### src/rtl/compare_search.sv
// Successive-approximation search driving an external magnitude comparator.
// Define COMPARE_SEARCH_EARLY_EXIT_EN to stop as soon as the comparator reports equality.
module compare_search #(
  parameter int NrOfBits       = 8,
  parameter int TwosComplement = 1,
  parameter int SampleDelay    = 0
) (
  input  logic                Clock,
  input  logic                nReset,
  input  logic                Start,
  input  logic                CmpEq,
  input  logic                CmpGt,
  input  logic                CmpLt,
  output logic [NrOfBits-1:0] Probe,
  output logic [NrOfBits-1:0] Result,
  output logic                Busy,
  output logic                Done,
  output logic                Error,
  output logic [7:0]          StepCount
);

  localparam int IW = (NrOfBits > 2) ? $clog2(NrOfBits) : 1;
  localparam logic [3:0] SAMPLE_LAST = 4'(SampleDelay);
  localparam logic [NrOfBits-1:0] ONE = {{(NrOfBits-1){1'b0}}, 1'b1};
  // The search runs in offset binary; flipping the MSB turns it into two's complement.
  localparam logic [NrOfBits-1:0] MAP_MASK =
    (TwosComplement != 0) ? {1'b1, {(NrOfBits-1){1'b0}}} : {NrOfBits{1'b0}};

  typedef enum logic [1:0] {
    IDLE  = 2'd0,
    PROBE = 2'd1,
    DONE  = 2'd2
  } state_e;

  function automatic logic [NrOfBits-1:0] map_f(input logic [NrOfBits-1:0] x);
    return x ^ MAP_MASK;
  endfunction

  state_e              state_q, state_d;
  logic [NrOfBits-1:0] u_q, u_d;
  logic [IW-1:0]       i_q, i_d;
  logic [3:0]          cnt_q, cnt_d;
  logic [NrOfBits-1:0] result_q, result_d;
  logic [NrOfBits-1:0] probe_q, probe_d;
  logic [7:0]          step_q, step_d;
  logic                error_q, error_d;
  logic                busy_q, busy_d;
  logic                done_q, done_d;

  logic [NrOfBits-1:0] trial_s;
  logic [NrOfBits-1:0] kept_s;
  logic                onehot_s;
  logic                sample_s;
  logic                early_s;

  // Next-state, datapath and registered-output decode
  always_comb begin
    state_d  = state_q;
    u_d      = u_q;
    i_d      = i_q;
    cnt_d    = cnt_q;
    result_d = result_q;
    step_d   = step_q;
    error_d  = error_q;

    trial_s  = u_q | (ONE << i_q);
    kept_s   = CmpLt ? u_q : trial_s;
    onehot_s = ({CmpEq, CmpGt, CmpLt} == 3'b100) ||
               ({CmpEq, CmpGt, CmpLt} == 3'b010) ||
               ({CmpEq, CmpGt, CmpLt} == 3'b001);
    sample_s = (cnt_q == SAMPLE_LAST);
`ifdef COMPARE_SEARCH_EARLY_EXIT_EN
    early_s  = CmpEq;
`else
    early_s  = 1'b0;
`endif

    case (state_q)
      IDLE: begin
        if (Start) begin
          u_d     = {NrOfBits{1'b0}};
          i_d     = IW'(NrOfBits - 1);
          cnt_d   = 4'd0;
          step_d  = 8'd0;
          error_d = 1'b0;
          state_d = PROBE;
        end else begin
          state_d = IDLE;
        end
      end
      PROBE: begin
        if (!sample_s) begin
          cnt_d = cnt_q + 4'd1;
        end else if (!onehot_s) begin
          // A broken comparator aborts without applying the bit under test.
          cnt_d    = 4'd0;
          error_d  = 1'b1;
          result_d = map_f(u_q);
          state_d  = DONE;
        end else if (early_s) begin
          cnt_d    = 4'd0;
          step_d   = step_q + 8'd1;
          u_d      = trial_s;
          result_d = map_f(trial_s);
          state_d  = DONE;
        end else begin
          cnt_d  = 4'd0;
          step_d = step_q + 8'd1;
          u_d    = kept_s;
          if (i_q == {IW{1'b0}}) begin
            result_d = map_f(kept_s);
            state_d  = DONE;
          end else begin
            i_d = i_q - IW'(1);
          end
        end
      end
      DONE: begin
        state_d = IDLE;
      end
      default: begin
        state_d = IDLE;
      end
    endcase

    if (state_d == PROBE) begin
      probe_d = map_f(u_d | (ONE << i_d));
    end else begin
      probe_d = map_f(u_d);
    end
    busy_d = (state_d == PROBE);
    done_d = (state_d == DONE);
  end

  // State and output registers
  always_ff @(posedge Clock or negedge nReset) begin
    if (!nReset) begin
      state_q  <= IDLE;
      u_q      <= {NrOfBits{1'b0}};
      i_q      <= {IW{1'b0}};
      cnt_q    <= 4'd0;
      result_q <= {NrOfBits{1'b0}};
      probe_q  <= {NrOfBits{1'b0}};
      step_q   <= 8'd0;
      error_q  <= 1'b0;
      busy_q   <= 1'b0;
      done_q   <= 1'b0;
    end else begin
      state_q  <= state_d;
      u_q      <= u_d;
      i_q      <= i_d;
      cnt_q    <= cnt_d;
      result_q <= result_d;
      probe_q  <= probe_d;
      step_q   <= step_d;
      error_q  <= error_d;
      busy_q   <= busy_d;
      done_q   <= done_d;
    end
  end

  assign Probe     = probe_q;
  assign Result    = result_q;
  assign Busy      = busy_q;
  assign Done      = done_q;
  assign Error     = error_q;
  assign StepCount = step_q;

endmodule
### config.mk
export PLATFORM = asap7
export DESIGN_NAME = compare_search
export DESIGN_NICKNAME = d
export VERILOG_FILES = /design/src/rtl/compare_search.sv
export SDC_FILE = /design/constraint.sdc
export NUM_CORES = 1
export LEC_CHECK = 0
export BUFFER_PORTS_ARGS = -buffer_cell BUFx2_ASAP7_75t_R
export CAP_MARGIN = 20
export CELL_PAD_IN_SITES_DETAIL_PLACEMENT = 1
export CELL_PAD_IN_SITES_GLOBAL_PLACEMENT = 1
export CORE_UTILIZATION = 50
export CORNER = TC
export CTS_BUF_LIST = BUFx2_ASAP7_75t_R BUFx4_ASAP7_75t_R BUFx8_ASAP7_75t_R
export DETAILED_ROUTE_END_ITERATION = 8
export PLACE_DENSITY_LB_ADDON = 0.1
export SLEW_MARGIN = 5
export SYNTH_ARGS = -nofsm -noshare
export SYNTH_HDL_FRONTEND = slang
export SYNTH_SLANG_ARGS = --single-unit
export TNS_END_PERCENT = 20
### constraint.sdc
# times in ps, capacitances in fF
create_clock -name Clock -period 540 [get_ports Clock]
set_clock_uncertainty 20 [all_clocks]
set_input_delay 81 -clock Clock [delete_from_list [all_inputs] [get_ports Clock]]
set_output_delay 81 -clock Clock [all_outputs]
set_load 1 [all_outputs]
## After elaboration in Yosys (flattened, before gate mapping)

Index checks and enable logic that the tools add are counted.

- Bits of input ports: 6
- Flip-flop bits (word level): 44

- Reductions and logical operators: 10
- Multiplexer cells: 29
- Add/subtract/negate cells: 3
- Eq/ne operators: 11
- Bitwise gates (word level): 6
- Shift-type cells: 2

Operator list:

| cell | count |
|---|---|
| 2-to-1 mux 8 bit | 10 |
| case mux 8 bit (2 select lines) | 2 |
| bitwise OR 8 bit | 2 |
| left shift 1 x 3 -> 8 bit (first input constant) | 2 |
| 2-to-1 mux 3 bit | 4 |
| adder 8 x 1 -> 8 bit (second input constant) | 1 |
| 2-to-1 mux 4 bit | 2 |
| inequality test 2 bit (second input constant) | 4 |
| case mux 4 bit (2 select lines) | 1 |
| AND reduction 4 bit | 2 |
| 2-to-1 mux 2 bit | 3 |
| case mux 3 bit (2 select lines) | 1 |
| adder 4 x 1 -> 4 bit (second input constant) | 1 |
| equality test 2 x 1 -> 1 bit (second input constant) | 2 |
| logical NOT 4 bit | 1 |
| 2-to-1 mux 1 bit | 4 |
| inverter 1 bit | 4 |
| case mux 2 bit (2 select lines) | 1 |
| equality test 3 x 1 -> 1 bit (second input constant) | 1 |
| equality test 3 x 2 -> 1 bit (second input constant) | 1 |
| equality test 3 bit (second input constant) | 1 |
| logical NOT 3 bit | 1 |
| AND reduction 3 bit | 1 |
| subtractor 3 x 1 -> 3 bit (second input constant) | 1 |
| 7 further kinds | 8 |

## Logic depth before layout (Yosys ltp)

Gate-level depths: netlist (run 1).

- Depth in word-level cells: 10
- Mapped depth: 8

## Least setup slack after synthesis (run 1)

Ideal clock, no wire load.

- Path kind: input to register
- Start: in CmpLt
- End: reg probe_q[3], in the netlist Probe[3]
- Cell stages on the path: 7
- Data required time: 501.3 ps
- Data arrival time: 258.8 ps
- Slack: 242.4 ps
- Cell sequence: BUFx3 -> OAI21x1 -> OA21x2 -> BUFx4f -> AND5x2 -> OR3x1 -> AO21x2

- Cells in the longest elaborated chain, start to end: 9
- Elaborated cells between the ends (all ways): 19

Ends and longest elaborated chain:

| item | RTL line | RTL |
|---|---|---|
| start: declaration | 13 | `input logic CmpLt,` |
| equality test 3 bit / equality test 3 x 2 -> 1 bit (equally long branches) | 68, 69 |  |
| logical OR 1 bit | 68 | `onehot_s = ({CmpEq, CmpGt, CmpLt} == 3'b100) \|\|` |
| logical OR 1 bit | 69 | `({CmpEq, CmpGt, CmpLt} == 3'b010) \|\|` |
| 2-to-1 mux 3 bit | 94 | `end else if (!onehot_s) begin` |
| 2-to-1 mux 3 bit | 92 | `if (!sample_s) begin` |
| case mux 3 bit (2 select lines) | 78 | `case (state_q)` |
| left shift 1 x 3 -> 8 bit | 127 | `probe_d = map_f(u_d \| (ONE << i_d));` |
| bitwise OR 8 bit | 127 |  |
| 2-to-1 mux 8 bit (*) | 126 | `if (state_d == PROBE) begin` |
| via probe_d[3] | 44 | `logic [NrOfBits-1:0] probe_q, probe_d;` |
| end signal: assignment | 143 | `probe_q <= {NrOfBits{1'b0}};` |
| end signal: assignment | 154 | `probe_q <= probe_d;` |
| end: declaration | 44 |  |

Mark *: on every way through the listed nets, which the timed path passes. The rest lies on a longest branch.
A chain may end at the register's enable or synchronous reset.

## Final worst setup path (run 1)

- Start: reg i_q[0]
- End: reg result_q[6], in the netlist Result[6]

- Cells in the longest elaborated chain, start to end: 5
- Elaborated cells between the ends (all ways): 8

Ends and longest elaborated chain:

| item | RTL line | RTL |
|---|---|---|
| start: declaration | 41 | `logic [IW-1:0] i_q, i_d;` |
| start signal: assignment | 140 | `i_q <= {IW{1'b0}};` |
| start signal: assignment | 151 | `i_q <= i_d;` |
| left shift 1 x 3 -> 8 bit | 66 | `trial_s = u_q \| (ONE << i_q);` |
| bitwise OR 8 bit | 66 |  |
| 2-to-1 mux 8 bit | 67 | `kept_s = CmpLt ? u_q : trial_s;` |
| 2-to-1 mux 8 bit | 110 | `if (i_q == {IW{1'b0}}) begin` |
| 2-to-1 mux 8 bit | 94 |  |
| end signal: assignment | 142 | `result_q <= {NrOfBits{1'b0}};` |
| end signal: assignment | 153 | `result_q <= result_d;` |
| end: declaration | 43 | `logic [NrOfBits-1:0] result_q, result_d;` |

Parallel ways exist; a longest one is shown, timed or not. The select of a mux whose other input is x is not followed.

==> summary.md, run 1 <==
| Metric | Value |
|---|---|
| Fillcell total | 500 |
| DRC | 0 |
| Initial core utilization | 0.5216 |
| Slew @ Worst Pin | 190.3 ps |
| DRT antenna net count | 0 |
| WS Path Type | reg -> reg |
| Worst-Skew Late Latency | 54 ps |
| DP HPWL | 466.1 µm |
| Final hold vios | 0 |
| Critical path startpoint category | flop |
| # diodes | 0 |
| Clock network power share | 0.113 |
| Hold crit path type | in -> async |
| Largest net degree at the start of global routing | 43 |
| Clock Path Buffers | 2 |
| H-tree level count | 2 |
| Fraction of layout cells with a size suffix above 1 | 0.3101 |
| PD cells | between 10000 and 15000 nW/µm² |
| PortBufs | 32 |
| DRT Pass-1 Iters | 3 |
| Post-CTS Resized | 0 |
| Via density | 6.423 |
| Fmax | about 3.0 GHz |
| Worst r2r path cells | 6 |
| P_sw | 174.2 µW |
| Worst R2R End | Result[6]$_DFFE_PN0P_ |
| Wl on M2 | 211 µm |
| Vias in the first global route | approximately 2200 |
| Hold_ws | between 30 and 40 ps |
| Clk sinks | 42 |
| Cell Chain, Critical Path | NAND2x1 -> OA221x2 -> OR2x2 -> INVx11 -> OA211x2 -> AOI21x1 |
| Cell area after layout | 37.92 µm² |
| Post-CTS setup buffers | 0 |
| PnR Total Power | 412.0 µW |
| Max-Slew Margin vs Limit | 0.4053 |
| Die area | 102.2 µm² |
| Crit. End Element | flop |
| TritonCTS Buffers | 5 |
| Cell Rows | 29 |
| Min cycle time layout | 331.1 ps |
| Maxcap violations | 0 |
| Routed wl M3 | 330 µm |
| Flop pwr share | 0.375 |
| Syn avg cell area | 0.1514 µm² |
| Worst r2r src | i_q[0]$_DFF_PN0_ |
| Synth Instances | 217 |
| Die extent in x | 10.11 µm |
| Crit-path max cell delay | ~99 ps |
| Root buffer cell | BUFx2 |
| Final setup TNS | 0 ps |
| Slowest CP cell | DFFASRHQNx1 |
| Wire per inst | 1.742 µm |
| Worst vdd rail ir drop | 2.056 mV |
| Clock-pin slew on the worst setup and hold paths | 37 ps |
| Syn Std Cell Area | roughly 33 µm² |
| Area Growth Syn to Fin | 15.40% |
| GRT Overall Usage | 0.07607 |
| M4 routed WL | 45 µm |
| DIE HEIGHT | 10.11 µm |
| CTS Hold Bufs | 0 |
| CP Data Arrival Time | 346 ps |
| CTS tree | done |
| Final Wtd Congestion | 0.5482 |
| Core box area | 63.00 µm² |
| Register area share after synthesis | 0.4845 |
| Maximum fanout along the worst path | 10 |
| Crit share post-route | 0.6132 |
| Yosys cell types | 37 |
| I/O pins | 33 |
| Worst path required time | 555 ps |
| Switching Share | 0.4227 |
| Status | complete, no violations |
| RSZ-0062 raised after global routing | no |
| Final Net Count | around 300 |
| Combinational share of power | 0.512 |
| Static leakage | about 0.025 µW |
| DRT Wirelength | 601 µm |
| Internal Power | 237.8 µW |
| Number of synthesized register bits | 42 |
| Max-slew violations | 0 |
| Vias | 2216 |
| Starting DRC count in detailed routing | 31 |
| First-pass GRT wire length | 994 µm |
| Register-to-Register Setup Slack | 209 ps |
| Setup-failing EPs final | 0 |
| Gr ovfl total | 0 |
| Placed Area | 37.25 µm² |
| Synthesis Warnings | 1 |
-- synth_stat cells, drive strengths merged --
| master | count | area, µm² |
|---|---|---|
| BUF | 11 | 1.429 |
| DFFASRHQN | 42 | 15.92 |
| OA21 | 12 | 1.225 |
| AO21 | 17 | 1.516 |
| OR2 | 6 | 0.5540 |
| NAND3 | 2 | 0.3208 |
| AND5 | 1 | 0.2916 |
| XNOR2 | 1 | 0.1604 |
| NOR2 | 5 | 0.4374 |
| AND3 | 6 | 0.6415 |
| AOI211 | 1 | 0.1750 |
| TIEHI | 1 | 0.04374 |
| OA211 | 11 | 1.283 |
| OR4 | 2 | 0.2041 |
| AO32 | 3 | 0.3499 |
| OAI21 | 6 | 0.6998 |
| AND2 | 7 | 0.6124 |
| XOR2 | 1 | 0.1604 |
| AOI21 | 12 | 1.400 |
| OR3 | 12 | 1.050 |
| OAI22 | 8 | 1.166 |
| INV | 39 | 1.881 |
| AND4 | 2 | 0.2187 |
| NAND2 | 7 | 0.6707 |
| OA31 | 1 | 0.2187 |
| OA221 | 1 | 0.2333 |
-- layout by cell type, fill, tap and decap left out, drive strengths merged, types with 7 or more instances in the layout --
master	synthesis	layout
AND2	7	7
AO21	17	17
AOI21	12	12
BUF	11	39
DFFASRHQN	42	42
INV	39	40
NAND2	7	7
OA21	12	12
OA211	11	11
OAI22	8	8
OR3	12	12
TIEHI	1	42
-- critical path: cells and delay by family (launching register included) --
kind	cells	cell delay (ps)
compound gates	3	82
buf+inv	1	14
flops	1	99
simple gates	2	96
-- worst max-delay path by stage --
stage	cells past startpoint	end	slack, ps	from
6_report	6	Result[6]$_DFFE_PN0P_	209	i_q[0]$_DFF_PN0_
5_1_grt	6	Result[6]$_DFFE_PN0P_	200	i_q[0]$_DFF_PN0_
4_1_cts	6	Result[6]$_DFFE_PN0P_	211	i_q[0]$_DFF_PN0_
3_5_place_dp	6	Result[2]$_DFFE_PN0P_	211	i_q[0]$_DFF_PN0_
3_3_place_gp	7	Result[5]$_DFFE_PN0P_	215	CmpGt
2_1_floorplan	7	Probe[3]$_DFF_PN0_	242	CmpLt
-- stage by stage --
| step | setup WS, ps | util | cells |
|---|---|---|---|
| after floorplan | 242.4 | - | 258 |
| after global placement | 214.8 | 0.5913 | 337 |
| after detailed placement | 211.2 | 0.5913 | 337 |
| after CTS | 210.6 | 0.6019 | 345 |
| after global routing | 199.9 | 0.6019 | 345 |
| final | 208.9 | 0.6019 | 345 |
-- layer usage --
metal | track usage | part of all wire | vias to the layer above
M3 | 0.1727 | 0.55 | 102
M1 | - | - | 827
M6 | 0 | 0 | 0
M7 | 0 | 0 | -
M2 | 0.1527 | 0.35 | 1267
M4 | 0.02433 | 0.075 | 20
M5 | 0.01775 | 0.023 | 0
-- flip-flops by register name (all words and copies together), names as in the netlist --
register,flops
Done,1
StepCount,8
Busy,1
Error,1
u_q,8
Probe,8
Result,8
i_q,3
cnt_q,4
-- area by class of cell --
| cell class | instances | area [µm²] | share of cell area |
|---|---|---|---|
| inverter | 39 | 1.881 | 0.04960 |
| tie | 42 | 1.837 | 0.04844 |
| multi-input combinational | 124 | 13.59 | 0.3583 |
| clock buffer | 7 | 0.6124 | 0.01615 |
| tap | 58 | 1.691 | 0.04460 |
| timing repair buffer | 32 | 2.333 | 0.06151 |
| sequential | 42 | 15.92 | 0.4198 |
| clock inverter | 1 | 0.05832 | 0.001538 |
-- cells by family after synthesis --
family,count (synthesis),share of synthesized area
buffers and inverters,50,0.1007
AOI/OAI and AO/OA,72,0.2516
and+or+nand+nor,50,0.1522
other,1,0.001331
xor gates and xnor gates,2,0.009760
DFF,42,0.4845
-- power by group through the flow --
| stage | logic (µW) | clock network (µW) | registers (µW) |
|---|---|---|---|
| after floorplan | 197 | 0 | 146 |
| after global placement | 210 | 0 | 157 |
| after detailed placement | 212 | 0 | 158 |
| after CTS | 213 | 46.8 | 155 |
| after global routing | 223 | 49.8 | 157 |
| final | 211 | 46.4 | 154 |
Power figures use the tool's default switching activity.
==> run 2, diff against run 1 <==
--- a/config.mk
+++ b/config.mk
@@ -9,7 +9,7 @@
 export CAP_MARGIN = 20
 export CELL_PAD_IN_SITES_DETAIL_PLACEMENT = 1
 export CELL_PAD_IN_SITES_GLOBAL_PLACEMENT = 1
-export CORE_UTILIZATION = 50
+export CORE_UTILIZATION = 44
 export CORNER = TC
 export CTS_BUF_LIST = BUFx2_ASAP7_75t_R BUFx4_ASAP7_75t_R BUFx8_ASAP7_75t_R
 export DETAILED_ROUTE_END_ITERATION = 8
==> constraint.sdc (replaced) <==
# times in ps, capacitances in fF
create_clock -name Clock -period 270 [get_ports Clock]
set_clock_uncertainty 20 [all_clocks]
set_input_delay 40.5 -clock Clock [delete_from_list [all_inputs] [get_ports Clock]]
set_output_delay 40.5 -clock Clock [all_outputs]
set_load 1 [all_outputs]
==> summary.md, run 2 (synthesis results as in run 1) <==
| Metric | Value |
|---|---|
| I/O pins | 33 |
| DRC | 0 |
| DP HPWL | 510.4 µm |
| Internal Power | approximately 540 µW |
| Final worst slack | -5.752 ps |
| CP Data Arrival Time | 294 ps |
| Die area | 113.3 µm² |
| DRT antenna net count | 0 |
| Static leakage | 0.03052 µW |
| DRT Wirelength | between 600 and 700 µm |
| M4 routed WL | 54 µm |
| H-tree level count | 2 |
| Cell area after layout | about 42 µm² |
| Crit. End Element | flop |
| Gr ovfl total | 0 |
| GRT Overall Usage | 0.07874 |
| PD cells | 22250 nW/µm² |
| Wl on M2 | around 240 µm |
| Worst vdd rail ir drop | 4.886 mV |
| Min cycle time layout | 275.8 ps |
| Largest net degree at the start of global routing | 43 |
| Final Wtd Congestion | 0.5246 |
| Placed Area | 40.18 µm² |
| TritonCTS Buffers | 5 |
| First-pass GRT wire length | 1132 µm |
| Final hold vios | 0 |
| Routed wl M3 | 360 µm |
| Wire per inst | 1.749 µm |
| Fraction of layout cells with a size suffix above 1 | 0.3920 |
| WS Path Type | reg -> reg |
| Most frequent cells in the layout | 42 x DFFASRHQNx1, 42 x TIEHIx1, 41 x BUFx2 |
| Maximum fanout along the worst path | 6 |
| Failing checks | setup timing |
| Clock Path Buffers | 2 |
| Cell Rows | 31 |
| Flop pwr share | 0.307 |
| Via density | 6.174 |
| Max-Slew Margin vs Limit | 0.3615 |
| Clock network power share | 0.093 |
| Root buffer cell | BUFx2 |
| Die extent in x | around 11 µm |
| Vias in the first global route | 2351 |
| PortBufs | 32 |
| Final setup TNS | -30.35 ps |
| Worst-Skew Late Latency | 55 ps |
| Crit share post-route | 1.021 |
| DIE HEIGHT | 10.64 µm |
| Worst path required time | 289 ps |
| Status | finished with violations |
| Critical path startpoint category | flop |
| Clk sinks | 42 |
| Core box area | about 70 µm² |
| Switching Share | 0.4116 |
| Final Net Count | between 300 and 400 |
| Slew @ Worst Pin | 204.3 ps |
| RSZ-0062 raised after global routing | yes |
| Clock-pin slew on the worst setup and hold paths | just under 40 ps |
| Combinational share of power | 0.600 |
| Post-Place Cells | about 370 |
| Hold crit path type | in -> async |
| Initial core utilization | 0.4573 |
| Starting DRC count in detailed routing | 17 |
| Fin cells | slightly below 400 |
| Setup-failing EPs final | 10 |
| DRT Pass-1 Iters | 3 |
| Post-layout util | 0.5778 |
| P_sw | 380.4 µW |
| Fmax | 3.626 GHz |
| Area Growth Syn to Fin | 26.35% |
| # diodes | 0 |
| Maxcap violations | 0 |
| Vias | 2383 |
| Max-slew violations | 0 |
| Fillcell total | 530 |
| CTS tree | done |
[run 2: cell count changes in the layout (fill, tap and decap cells not counted), moves of 2 or more]
cell    delta
INVx3      +2
BUFx2      +3
BUFx6f     +2
INVx2      -2
BUFx3     +32
[run 2: path summary, 6_finish.rpt]
path                                  startpoint               endpoint  slack [ps]  cells past startpoint
hold reg to reg            Result[0]$_DFFE_PN0P_  Result[0]$_DFFE_PN0P_          35                      1
setup reg to reg            cnt_q[0]$_DFFE_PN0P_     Probe[2]$_DFF_PN0_          -6                      5
max in group asynchronous                 nReset       i_q[2]$_DFF_PN0_         172                      2
min in group Clock                         Start   cnt_q[1]$_DFFE_PN0P_          10                      4
setup / recovery            cnt_q[0]$_DFFE_PN0P_     Probe[2]$_DFF_PN0_          -6                      5
hold / removal                            nReset   cnt_q[2]$_DFFE_PN0P_           2                      2
[run 2: repair_timing]
| action | 4_1_cts | 5_1_grt |
|---|---|---|
| setup buffers | 3 | 1 |
| hold buffers | 2 | 0 |
| pin swaps | 6 | 9 |
| hold endpoints to repair | 23 | 0 |
| cloned | 1 | 0 |
| resized for setup | 2 | 1 |
| endpoints found under the setup margin | 12 | 20 |
[run 2: cell type report]
| cell class | instances | area, µm² | share of cell area |
|---|---|---|---|
| flip-flops and latches | 42 | 15.92 | 0.3834 |
| repair buffers | 68 | 5.570 | 0.1341 |
| tie cells | 42 | 1.837 | 0.04424 |
| clock buffers | 7 | 0.5103 | 0.01229 |
| inverters | 39 | 1.895 | 0.04565 |
| clock inverters | 1 | 0.07290 | 0.001756 |
| well taps | 62 | 1.808 | 0.04354 |
| multi-input cells | 125 | 13.91 | 0.3350 |
[run 2: metrics by stage]
stage          hold slack, ps  worst slack [ps]  power [µW]
3_5_place_dp            38.33            -6.069       814.2
2_1_floorplan         -0.6627            -17.32       691.6
5_1_grt                 5.592            -13.58       965.9
3_3_place_gp            37.51            -1.965       807.8
4_1_cts                 8.651            -3.687       923.5
6_report                1.768            -5.752       924.1
[run 2: per-layer routing]
| layer | vias up | GRT usage | part of all wire |
|---|---|---|---|
| M7 | - | 0 | 0 |
| M6 | 0 | 0 | 0 |
| M5 | 0 | 0.02063 | 0.025 |
| M4 | 21 | 0.02236 | 0.080 |
| M3 | 121 | 0.1702 | 0.53 |
| M2 | 1339 | 0.1682 | 0.36 |
| M1 | 902 | - | - |
[run 2: critical path: stages (launching register included)]
cell and delay [ps]:
DFFASRHQNx1 67, AND4x2 51, AND3x4 39, AO32x1 30, AND2x2 29, AO21x1 21
[run 2: power groups by stage]
stage,combinational [µW],sequential [µW],clock [µW]
after global routing,584,289,93.5
final,554,284,85.9
after detailed placement,524,290,0
after CTS,552,284,87.9
after floorplan,400,292,0
after global placement,518,289,0
